**config.mk**
```make
export PLATFORM = asap7
export DESIGN_NAME = div_seq_flat
export DESIGN_NICKNAME = d
export VERILOG_FILES = /design/src/rtl/div_seq_if.sv /design/src/rtl/div_seq.sv /design/src/flat_wrapper.sv
export SDC_FILE = /design/constraint.sdc
export NUM_CORES = 1
export LEC_CHECK = 0
export BUFFER_PORTS_ARGS = -buffer_cell BUFx2_ASAP7_75t_R
export CORE_ASPECT_RATIO = 1.75
export CORE_MARGIN = 1
export CORE_UTILIZATION = 60
export CORNER = BC
export DETAILED_ROUTE_END_ITERATION = 6
export PLACE_DENSITY = 0.82
export SKIP_CTS_REPAIR_TIMING = 1
export SYNTH_ARGS = -nofsm -noshare
export SYNTH_HDL_FRONTEND = slang
export SYNTH_SLANG_ARGS = --single-unit
```
**constraint.sdc**
```tcl
# times in ps, capacitances in fF
create_clock -name clk -period 890 [get_ports clk]
set_input_delay 178 -clock clk [delete_from_list [all_inputs] [get_ports clk]]
set_output_delay 178 -clock clk [all_outputs]
set_load 5 [all_outputs]
```
**src/rtl/div_seq_if.sv**
```systemverilog
// Request/result bundle between the EX stage and the div_seq multi-cycle divider.
// Carries the operands, the start/annul controls, the registered result and an FSM debug tap.
interface div_seq_if;
    // Handshake: EX raises start_i with stable operands and keeps it high until it
    // consumes result_o. That happens in the first cycle ready_o=1, or later while start_i
    // stays high. Dropping start_i releases the divider, which clears ready_o/result_o on
    // the next edge. annul_i cancels an in-flight division and leaves ready_o low.
    logic        signed_div_i;
    logic [31:0] opdata1_i;
    logic [31:0] opdata2_i;
    logic        start_i;
    logic        annul_i;
    logic [63:0] result_o;
    logic        ready_o;
    logic [1:0]  state_dbg;

    modport master (
        output signed_div_i, opdata1_i, opdata2_i, start_i, annul_i,
        input  result_o, ready_o, state_dbg
    );

    modport slave (
        input  signed_div_i, opdata1_i, opdata2_i, start_i, annul_i,
        output result_o, ready_o, state_dbg
    );
endinterface

```
**src/rtl/div_seq.sv**
```systemverilog
// Radix-2 restoring DIV/DIVU sequencer, one quotient bit per cycle, result {rem, quot}.
// Optional macro DIV_EARLY_OUT_EN: skip the iterations when |dividend| < |divisor|.
module div_seq #(
    parameter int DATA_W = 32,
    parameter int CNT_W  = 6
) (
    input  logic      clk,
    input  logic      rst,
    div_seq_if.slave  bus
);

    typedef enum logic [1:0] {
        IDLE   = 2'd0,
        BYZERO = 2'd1,
        ON     = 2'd2,
        END    = 2'd3
    } state_t;

    state_t              state_q, state_d;
    logic [CNT_W-1:0]    cnt_q, cnt_d;
    logic [DATA_W-1:0]   dq_q, dq_d;     // dividend bits shift out of the MSB, quotient bits shift in at the LSB
    logic [DATA_W-1:0]   rem_q, rem_d;
    logic [DATA_W-1:0]   dvs_q, dvs_d;
    logic                q_neg_q, q_neg_d;
    logic                r_neg_q, r_neg_d;
    logic [2*DATA_W-1:0] result_q, result_d;
    logic                ready_q, ready_d;

    logic                a_neg, b_neg;
    logic [DATA_W-1:0]   a_abs, b_abs;
    logic                div_zero;
    logic                accept;
    logic [DATA_W:0]     trial;
    logic                q_bit;
    logic [DATA_W-1:0]   rem_step, dq_step;
    logic [DATA_W-1:0]   quot_fix, rem_fix;
    logic                last_iter;

`ifdef DIV_EARLY_OUT_EN
    logic                early;
    logic [2*DATA_W-1:0] short_res_q, short_res_d;
`endif

    // Operand conditioning and one restoring step, shared by the FSM and datapath.
    always_comb begin
        a_neg    = bus.signed_div_i & bus.opdata1_i[DATA_W-1];
        b_neg    = bus.signed_div_i & bus.opdata2_i[DATA_W-1];
        a_abs    = a_neg ? -bus.opdata1_i : bus.opdata1_i;
        b_abs    = b_neg ? -bus.opdata2_i : bus.opdata2_i;
        div_zero = (bus.opdata2_i == '0);
        accept   = bus.start_i & ~bus.annul_i;
`ifdef DIV_EARLY_OUT_EN
        early    = (a_abs < b_abs);
`endif
        trial     = {rem_q, dq_q[DATA_W-1]} - {1'b0, dvs_q};
        q_bit     = ~trial[DATA_W];
        rem_step  = q_bit ? trial[DATA_W-1:0] : {rem_q[DATA_W-2:0], dq_q[DATA_W-1]};
        dq_step   = {dq_q[DATA_W-2:0], q_bit};
        quot_fix  = q_neg_q ? -dq_step : dq_step;
        rem_fix   = r_neg_q ? -rem_step : rem_step;
        last_iter = (cnt_q == CNT_W'(DATA_W - 1));
    end

    // State register
    always_ff @(posedge clk) begin
        if (rst) state_q <= IDLE;
        else     state_q <= state_d;
    end

    // Next-state logic
    always_comb begin
        state_d = state_q;
        case (state_q)
            IDLE: begin
                if (accept) begin
                    if (div_zero) state_d = BYZERO;
`ifdef DIV_EARLY_OUT_EN
                    else if (early) state_d = BYZERO;
`endif
                    else state_d = ON;
                end
            end
            // BYZERO is also the one-cycle latch stage for early-out results.
            BYZERO: state_d = END;
            ON: begin
                if (bus.annul_i)    state_d = IDLE;
                else if (last_iter) state_d = END;
            end
            END: begin
                if (!bus.start_i) state_d = IDLE;
            end
            default: state_d = IDLE;
        endcase
    end

    // Output / datapath next-value logic
    always_comb begin
        cnt_d   = cnt_q;
        dq_d    = dq_q;
        rem_d   = rem_q;
        dvs_d   = dvs_q;
        q_neg_d = q_neg_q;
        r_neg_d = r_neg_q;
`ifdef DIV_EARLY_OUT_EN
        short_res_d = short_res_q;
`endif
        ready_d  = (state_d == END);
        result_d = '0;
        case (state_q)
            IDLE: begin
                if (accept) begin
                    cnt_d   = '0;
                    dq_d    = a_abs;
                    rem_d   = '0;
                    dvs_d   = b_abs;
                    q_neg_d = a_neg ^ b_neg;
                    r_neg_d = a_neg;
`ifdef DIV_EARLY_OUT_EN
                    short_res_d = (!div_zero && early) ? {bus.opdata1_i, {DATA_W{1'b0}}} : '0;
`endif
                end
            end
            BYZERO: begin
`ifdef DIV_EARLY_OUT_EN
                result_d = short_res_q;
`else
                result_d = '0;
`endif
            end
            ON: begin
                cnt_d = cnt_q + 1'b1;
                dq_d  = dq_step;
                rem_d = rem_step;
                if (!bus.annul_i && last_iter) result_d = {rem_fix, quot_fix};
            end
            END: begin
                if (bus.start_i) result_d = result_q;
            end
            default: result_d = '0;
        endcase
    end

    always_ff @(posedge clk) begin
        if (rst) begin
            cnt_q    <= '0;
            dq_q     <= '0;
            rem_q    <= '0;
            dvs_q    <= '0;
            q_neg_q  <= 1'b0;
            r_neg_q  <= 1'b0;
            result_q <= '0;
            ready_q  <= 1'b0;
        end else begin
            cnt_q    <= cnt_d;
            dq_q     <= dq_d;
            rem_q    <= rem_d;
            dvs_q    <= dvs_d;
            q_neg_q  <= q_neg_d;
            r_neg_q  <= r_neg_d;
            result_q <= result_d;
            ready_q  <= ready_d;
        end
    end

`ifdef DIV_EARLY_OUT_EN
    always_ff @(posedge clk) begin
        if (rst) short_res_q <= '0;
        else     short_res_q <= short_res_d;
    end
`endif

    assign bus.result_o  = result_q;
    assign bus.ready_o   = ready_q;
    assign bus.state_dbg = state_q;

endmodule

```
**src/flat_wrapper.sv**
```systemverilog
// flat-port wrapper written by rule: the top's interface ports become plain ports
module div_seq_flat 
#(
    parameter int DATA_W = 32,
    parameter int CNT_W  = 6
)
  (clk, rst, bus_signed_div_i, bus_opdata1_i, bus_opdata2_i, bus_start_i, bus_annul_i, bus_result_o, bus_ready_o, bus_state_dbg);
  div_seq_if bus_i ();
  input  logic clk;
  input  logic rst;
  input wire logic [$bits(bus_i.signed_div_i)-1:0] bus_signed_div_i;
  input wire logic [$bits(bus_i.opdata1_i)-1:0] bus_opdata1_i;
  input wire logic [$bits(bus_i.opdata2_i)-1:0] bus_opdata2_i;
  input wire logic [$bits(bus_i.start_i)-1:0] bus_start_i;
  input wire logic [$bits(bus_i.annul_i)-1:0] bus_annul_i;
  output wire logic [$bits(bus_i.result_o)-1:0] bus_result_o;
  output wire logic [$bits(bus_i.ready_o)-1:0] bus_ready_o;
  output wire logic [$bits(bus_i.state_dbg)-1:0] bus_state_dbg;
  assign bus_i.signed_div_i = bus_signed_div_i;
  assign bus_i.opdata1_i = bus_opdata1_i;
  assign bus_i.opdata2_i = bus_opdata2_i;
  assign bus_i.start_i = bus_start_i;
  assign bus_i.annul_i = bus_annul_i;
  assign bus_result_o = bus_i.result_o;
  assign bus_ready_o = bus_i.ready_o;
  assign bus_state_dbg = bus_i.state_dbg;
  div_seq #(.DATA_W(DATA_W), .CNT_W(CNT_W)) u_core (.clk(clk), .rst(rst), .bus(bus_i));
endmodule
```
==> results of run 1 <==
[worst min path at each step]
stage,slack [ps],end
2_1_floorplan,34,u_core.bus.result_o[38]
3_3_place_gp,35,u_core.bus.result_o[54]
3_5_place_dp,35,u_core.bus.result_o[12]
4_1_cts,36,u_core.bus.result_o[28]
5_1_grt,36,u_core.bus.result_o[60]
6_report,36,u_core.bus.result_o[28]
[metrics by stage]
step / std cells / utilization (%) / worst slack [ps] / cell area (um2)
global placement: 1860 / 63.5 / 289 / 216
finish: 1892 / 66.0 / 343 / 224
floorplan: 1634 / - / 313 / 207
CTS: 1892 / 66.0 / 349 / 224
detailed placement: 1860 / 63.5 / 284 / 216
global route: 1892 / 66.0 / 336 / 224
[layout by cell type, fill, tap and decap left out, drive strengths merged, types with 31 or more instances in the layout]
cell type and instances:
AND2 174, AND3 56, AO21 107, BUF 165, DFFHQN 171, INV 141, NAND2 69, NOR2 65
OA21 65, OA211 63, OAI22 90, OR3 53, OR4 31, XNOR2 157
[registers in the layout (all words and copies together), names as in the netlist]
register              count
u_core.dvs_q             32
u_core.bus.ready_o        1
u_core.bus.result_o      64
u_core.q_neg_q            1
u_core.cnt_q              6
u_core.bus.state_dbg      2
u_core.rem_q             32
u_core.dq_q              32
u_core.r_neg_q            1
[power breakdown]
part / internal [W] / total, W / switching (W)
sequential: 0.000305 / 0.000326 / 0.0000211
clock: 0.000232 / 0.000375 / 0.000144
combinational: 0.000260 / 0.000514 / 0.000254
[logic make-up (layout without fill, tap and decap cells)]
group	after synthesis	count (layout)
simple gates	530	530
compound gates	505	505
buf+inv	231	309
xor+xnor	183	183
flops	171	171
fa+ha+maj	14	14
[layout make-up]
cell class | count | area (um2) | share of cell area, %
clock buffers | 23 | 6.84 | 3.05
clock inverters | 9 | 1.65 | 0.735
well taps | 180 | 5.25 | 2.34
inverters | 135 | 5.92 | 2.64
repair buffers | 142 | 10.5 | 4.66
flip-flops and latches | 171 | 49.9 | 22.2
multi-input cells | 1232 | 144 | 64.3
[synthesized netlist by cell type, drive strengths merged]
cell type  number
NAND2          69
OA211          63
INV           135
OAI21          26
AOI22          17
AO32           12
OR5            12
MAJ            13
AND3           56
AO211           5
OA222          23
AND2          174
OR3            53
AO222           1
XOR2           26
AO33            1
NAND3           5
AOI211          5
OR4            31
AOI21          28
FA              1
NOR3            8
OA21           65
AND4           19
OA22            3
AND5           11
OA31            8
AO21          107
AOI221          6
BUF            96
NOR2           65
XNOR2         157
AO22           22
AO31           12
OAI22          90
DFFHQN        171
AO221          11
OR2            27
[routing by layer]
| layer | part of all wire [%] | track usage, % | vias to the layer above |
|---|---|---|---|
| M7 | 0 | 0 | - |
| M6 | 0 | 0 | 0 |
| M5 | 7.4 | 7.42 | 2 |
| M4 | 7.3 | 2.49 | 232 |
| M3 | 59 | 36.2 | 1009 |
| M2 | 26 | 22.8 | 8595 |
| M1 | - | - | 5975 |
==> flow_metrics.tcl, run 1 <==
set metrics [dict create \
    cts_sinks 171 \
    r2r_slack_ps 368 \
    period_share_pct 61.5 \
    yosys.area_share.xor_xnor_pct 14.2 \
    crit_path_end "u_core.dvs_q[31]" \
    routed_via_density 8.36 \
    fmax_mhz 1830 \
    maxCapViolCount 0 \
    place_congestion 0.652 \
    cts-root-buf "BUFx8" \
    r2r_cells 14 \
    cp_slowest_cell "OR5x1" \
    hold_ws_ps 35.5 \
    status "complete, no violations" \
    synth_area_um2 207 \
    crit_chain "BUFx2 -> OR5x1 -> OR4x2 -> OR5x1 -> OR5x1 -> OR3x2 -> OR5x1 -> OR4x2 -> OR4x2 -> OR3x2 -> OAI21x1 -> AND3x1 -> AO21x1 -> AND2x4" \
    critPathLaunch "bus_opdata2_i[3]" \
    synth_compound_area_share_pct 30.8 \
    syn2layout_area_growth_pct 8.24 \
    worstHoldStart "u_core.bus.result_o[28]" \
    cpMostUsedCell "OR5x1" \
    syn_area_per_cell_um2 0.127 \
    yosys-top-cells-area "DFFHQNx1, XNOR2x2, AND2x2, OAI22x1, AO21x1" \
    first_iter_violations 348 \
    p_leak_nw 161 \
    clkTransAtPathRegs_ps 12 \
    num_rows 90 \
    hold_path_class "reg -> reg" \
    setup_tns_ps 0 \
    layout.nets 1769 \
    yosys.area_share.simple_pct 23.7 \
    fin_crit_ps 547 \
    die_h_um 26.6 \
    synthAdderAreaFrac_pct 0.922 \
    worstPathArrival_ps 598 \
    endpoint_kind "register" \
    drive_gt1_share_pct 44.6 \
    start_util_pct 60.9 \
    fill_cells 1800 \
    p_per_area_nw_per_um2 5420 \
    grt.total_usage_pct 14.4 \
    netlist_instances 1634 \
    synth_cell_types 46 \
    worstPathRequired_ps 941 \
    crit_fanout 4 \
    route.detailed.drc 0 \
    crit_type "in -> reg" \
    die-area_um2 426 \
    worstReg2RegEnd "u_core.bus.result_o[62]" \
    grt_pass1_vias 14900 \
    grt_max_degree 71 \
    cts_buffer_depth 2 \
    drt_pass1_iterations 5 \
    cts_tree "built" \
    io_buffers 135 \
    core_um2 340 \
    insertion_delay_ps 69 \
    dp_hpwl_mm 4.10 \
    yosysTopAreaCellShare_pct 24.1 \
    route.m3.wl_mm 3.08 \
    rsz0062_at_grt "false" \
    synth_nets 1704 \
    path_depth 14 \
    wl_per_cell_um 2.75 \
    ys_seq_area_share_pct 24.1 \
    power.total_w 0.00122 \
    startpoint_type "input pin" \
    via_count 15800 \
    r2r-start "u_core.dvs_q[14]" \
    synth-seq-cells 171 \
    ir_worst_vdd_uv 2720 \
    n_antenna_cell 0 \
    drt-total-wl_mm 5.21 \
    worstMarginPinSlew_ps 233 \
    cp_top_family "simple AND/OR/NAND/NOR gates" \
    die_w_um 16.0 \
    cts_max_level 4 \
    crit_buf_inv 1 \
    skew_ps 12.4 \
    grt.overflow.total 0 \
    wirelength_m2_mm 1.35 \
    cp_slowest_stage_delay_ps 44 \
    synth_comb_area_leader "compound AO/OA/AOI/OAI gates" \
    ys_warn_count 1 \
    yosys.area.top_type "DFFHQNx1" \
    slew-limit-headroom_pct 27.3 \
    grt_pass1_wl_mm 7.74 \
    holdPathStages 1 \
    cts_made_buffers 17 \
    setup_viol 0 \
    postRouteAntennaNets 0 \
    io-pin-count 136 \
    hold_viol 0 \
    wl_m4_um 382 \
    drv_slew 0 \
]
Power figures use the tool's default switching activity.
==> run 2: changes to the inputs <==
==> constraint.sdc (replaced) <==
# times in ps, capacitances in fF
create_clock -name clk -period 530 [get_ports clk]
set_input_delay 106 -clock clk [delete_from_list [all_inputs] [get_ports clk]]
set_output_delay 106 -clock clk [all_outputs]
set_load 5 [all_outputs]
==> flow_metrics.tcl, run 2 (synthesized netlist as in run 1, its figures left out) <==
set metrics [dict create \
    crit_fanout 41 \
    grt_max_degree 62 \
    wl_m4_um 364 \
    worstPathRequired_ps 576 \
    route.m3.wl_mm 3.11 \
    dp.cells 1874 \
    cts_sinks 171 \
    cp_slowest_stage_delay_ps 65 \
    die-area_um2 426 \
    status "complete, no violations" \
    die_h_um 26.6 \
    ir_worst_vdd_uv 3700 \
    cts-root-buf "BUFx8" \
    setup_viol 0 \
    hold_viol 0 \
    grt_pass1_wl_mm 7.83 \
    hold_ws_ps 35.6 \
    start_util_pct 60.9 \
    postRouteAntennaNets 0 \
    p_clk_share_pct 30.1 \
    drive_gt1_share_pct 45.1 \
    drv_slew 0 \
    die_w_um 16.0 \
    dp_hpwl_mm 4.20 \
    layout_commonest_cell "AND2x2" \
    skew_ps 11.2 \
    n_antenna_cell 0 \
    pre_cts_slack_ps 10.7 \
    cp_slowest_cell "OA211x2" \
    p_per_area_nw_per_um2 8990 \
    wl_per_cell_um 2.76 \
    fin_crit_ps 498 \
    top_layer_used "M7" \
    crit_chain "XNOR2x2 -> AND2x2 -> AND4x1 -> OR3x1 -> OA21x2 -> AO22x1 -> OR4x1 -> BUFx6f -> OA211x2 -> OA222x2 -> AO31x2 -> OA211x2 -> XNOR2x2 -> OAI22x1" \
    p_comb_share_pct 43.1 \
    grt.overflow.total 0 \
    routed_via_density 8.32 \
    grt.total_usage_pct 14.6 \
    slew-limit-headroom_pct 34.0 \
    place_congestion 0.661 \
    num_rows 90 \
    insertion_delay_ps 67 \
    cts_buffer_depth 2 \
    largest_reg_flops 64 \
    syn2layout_area_growth_pct 8.72 \
    cts_max_level 4 \
    core_um2 340 \
    wirelength_m2_mm 1.38 \
    cts_tree "built" \
    crit_type "reg -> reg" \
    first_iter_violations 428 \
    setup_tns_ps 0 \
    final_cells 1906 \
    io-pin-count 136 \
    layout.nets 1783 \
    via_count 15900 \
    endpoint_kind "register" \
    final_cell_mix "AND2x2, DFFHQNx1, XNOR2x2, BUFx2, INVx1" \
    fmax_mhz 2010 \
    worst_slack_ps 31.5 \
    grt_pass1_vias 15200 \
    io_buffers 135 \
    p_leak_nw 162 \
    rsz0062_at_grt "false" \
    drt-total-wl_mm 5.26 \
    p_seq_share_pct 26.9 \
    startpoint_type "register" \
    route.detailed.drc 0 \
    hold_path_class "reg -> reg" \
    cts_made_buffers 17 \
    p_int_w 0.00132 \
    clkTransAtPathRegs_ps 14 \
    switching_power_w 0.000707 \
    maxCapViolCount 0 \
    period_share_pct 94.1 \
    drt_pass1_iterations 4 \
    swShare_pct 34.9 \
    worstPathArrival_ps 544 \
    worstMarginPinSlew_ps 211 \
]
-- run 2: layout make-up --
type                       count  area [um2]
fill                        1811         115
clock inverter                10        1.74
tap                          180        5.25
sequential                   171        49.9
timing repair buffer         156        11.7
clock buffer                  22        6.44
multi-input combinational   1232         144
inverter                     135        5.92
-- run 2: path summary, 6_finish.rpt --
path / end / start / slack, ps / cells after the start
worst max-delay path: u_core.bus.result_o[61] / u_core.dvs_q[26] / 32 / 14
worst min-delay path: u_core.bus.result_o[15] / u_core.bus.result_o[15] / 36 / 1
worst max register to register: u_core.bus.result_o[61] / u_core.dvs_q[26] / 32 / 14
worst min register to register: u_core.bus.result_o[15] / u_core.bus.result_o[15] / 36 / 1
-- run 2: metal layers --
| metal | vias to the layer above | GRT usage [%] |
|---|---|---|
| M5 | 2 | 7.63 |
| M7 | - | 0.197 |
| M6 | 2 | 0 |
| M1 | 6003 | - |
| M3 | 978 | 36.6 |
| M2 | 8640 | 22.9 |
| M4 | 239 | 2.62 |
-- run 2: power by group through the flow --
stage / clock network (W) / registers [W] / logic [W]
floorplan: 0 / 0.000545 / 0.000772
global placement: 0 / 0.000559 / 0.000853
detailed placement: 0 / 0.000559 / 0.000860
CTS: 0.000608 / 0.000544 / 0.000864
global route: 0.000623 / 0.000545 / 0.000893
finish: 0.000609 / 0.000544 / 0.000872
-- run 2: metrics by stage --
step / total power, W / utilization [%] / instance area [um2]
CTS: 0.00202 / 66.3 / 225
detailed placement: 0.00142 / 63.8 / 217
floorplan: 0.00132 / - / 207
global route: 0.00206 / 66.3 / 225
finish: 0.00203 / 66.3 / 225
global placement: 0.00141 / 63.8 / 217
-- run 2: critical path, delay by kind of cell (launching register included) --
family | cells | cell delay, ps
buf+inv | 1 | 18
compound gates | 7 | 198
simple gates | 4 | 103
xor+xnor | 2 | 53
flops | 1 | 62
==> run 3: changes to the inputs <==
--- a/config.mk
+++ b/config.mk
@@ -12,6 +12,7 @@
 export CORNER = BC
 export DETAILED_ROUTE_END_ITERATION = 6
 export PLACE_DENSITY = 0.82
+export RECOVER_POWER = 25
 export SKIP_CTS_REPAIR_TIMING = 1
 export SYNTH_ARGS = -nofsm -noshare
 export SYNTH_HDL_FRONTEND = slang
==> flow_metrics.tcl, run 3 (synthesized netlist as in run 1, its figures left out) <==
set metrics [dict create \
    status "complete, no violations" \
    maxCapViolCount 0 \
    grt_pass1_vias 15200 \
    layout.nets 1783 \
    largest_reg_flops 64 \
    drive_gt1_share_pct 45.0 \
    period_share_pct 94.3 \
    p_seq_share_pct 26.8 \
    multi_input_area_um2 144 \
    r2r-start "u_core.dvs_q[26]" \
    syn2layout_area_growth_pct 8.66 \
    core_um2 340 \
    crit_type "reg -> reg" \
    clkTransAtPathRegs_ps 14 \
    grt_pass1_wl_mm 7.83 \
    die_h_um 26.6 \
    ir_worst_vdd_uv 3700 \
    setup_tns_ps 0 \
    fin_crit_ps 500 \
    die_w_um 16.0 \
    power.total_w 0.00203 \
    stdcell_area_um2 225 \
    routed_via_density 8.39 \
    die-area_um2 426 \
    place_congestion 0.661 \
    cts_made_buffers 17 \
    final_cell_mix "AND2x2, DFFHQNx1, XNOR2x2, BUFx2, INVx1" \
    wl_per_cell_um 2.76 \
    route.m3.wl_mm 3.10 \
    hold_ws_ps 35.6 \
    place_area_um2 217 \
    drt_pass1_iterations 4 \
    route.detailed.drc 0 \
    swShare_pct 34.8 \
    setup_viol 0 \
    grt_max_degree 62 \
    cts-root-buf "BUFx8" \
    crit_fanout 41 \
    hold_viol 0 \
    p_per_area_nw_per_um2 9000 \
    io-pin-count 136 \
    fill_cells 1813 \
    cts_tree "built" \
    endpoint_kind "register" \
    worstPathArrival_ps 546 \
    p_comb_share_pct 43.1 \
    io_buffers 135 \
    critPathLaunch "u_core.dvs_q[26]" \
    wl_m4_um 390 \
    grt.overflow.total 0 \
    first_iter_violations 403 \
    p_int_w 0.00132 \
    num_rows 90 \
    cts_buffer_depth 2 \
    fmax_mhz 2000 \
    slew-limit-headroom_pct 15.0 \
    dp_hpwl_mm 4.20 \
    drv_slew 0 \
    insertion_delay_ps 68 \
    wirelength_m2_mm 1.36 \
    worstHoldStart "u_core.bus.result_o[15]" \
    postRouteAntennaNets 0 \
    layout_commonest_cell "AND2x2" \
    skew_ps 11.3 \
    startpoint_type "register" \
    drt-total-wl_mm 5.26 \
    ff_latch_area_um2 49.9 \
    rsz0062_at_grt "false" \
    grt.total_usage_pct 14.6 \
    via_count 16000 \
    n_antenna_cell 0 \
    p_clk_share_pct 30.1 \
    worstMarginPinSlew_ps 272 \
    hold_path_class "reg -> reg" \
    cts_max_level 4 \
    r2r_slack_ps 30 \
    p_leak_nw 162 \
    cts_sinks 171 \
    switching_power_w 0.000706 \
    start_util_pct 60.9 \
    worstPathRequired_ps 576 \
]
[run 3: final timing paths]
check / cells past startpoint / endpoint
setup reg to reg: 14 / u_core.bus.result_o[61]
setup / recovery: 14 / u_core.bus.result_o[61]
hold / removal: 1 / u_core.bus.result_o[15]
hold reg to reg: 1 / u_core.bus.result_o[15]
[run 3: power by group through the flow]
stage	registers, W	logic [W]	clock network, W
2_1_floorplan	0.000545	0.000772	0
3_3_place_gp	0.000559	0.000853	0
3_5_place_dp	0.000559	0.000860	0
4_1_cts	0.000544	0.000864	0.000608
5_1_grt	0.000545	0.000893	0.000623
6_report	0.000544	0.000873	0.000609
[run 3: worst max-delay path: stages (launching register included)]
cell,delay [ps]
DFFHQNx1,62
XNOR2x2,33
AND2x2,17
AND4x1,23
OR3x1,32
OA21x2,23
AO22x1,31
OR4x1,32
BUFx6f,18
OA211x2,65
OA222x2,26
AO31x2,15
OA211x2,27
XNOR2x2,20
OAI22x1,10
[run 3: area by class of cell]
type                            instances  area share, %
Clock inverter                         10          0.771
Multi-Input combinational cell       1232           64.0
Clock buffer                           22           2.86
Sequential cell                       171           22.2
Inverter                              135           2.63
Tap cell                              180           2.33
Timing Repair Buffer                  156           5.22
[run 3: per-layer routing]
layer	share of wire, %	up-vias	GRT usage (%)
M1	-	6003	-
M2	26	8684	22.9
M3	59	1050	36.6
M4	7.4	254	2.62
M5	7.6	4	7.63
M6	0	4	0
M7	0.13	-	0.197
[run 3: stage by stage]
step	worst slack (ps)	utilization (%)	cells
floorplan	24.9	-	1634
finish	30.3	66.2	1906
detailed placement	10.7	63.8	1874
global placement	15.6	63.8	1874
CTS	45.2	66.3	1906
global route	31.4	66.2	1906
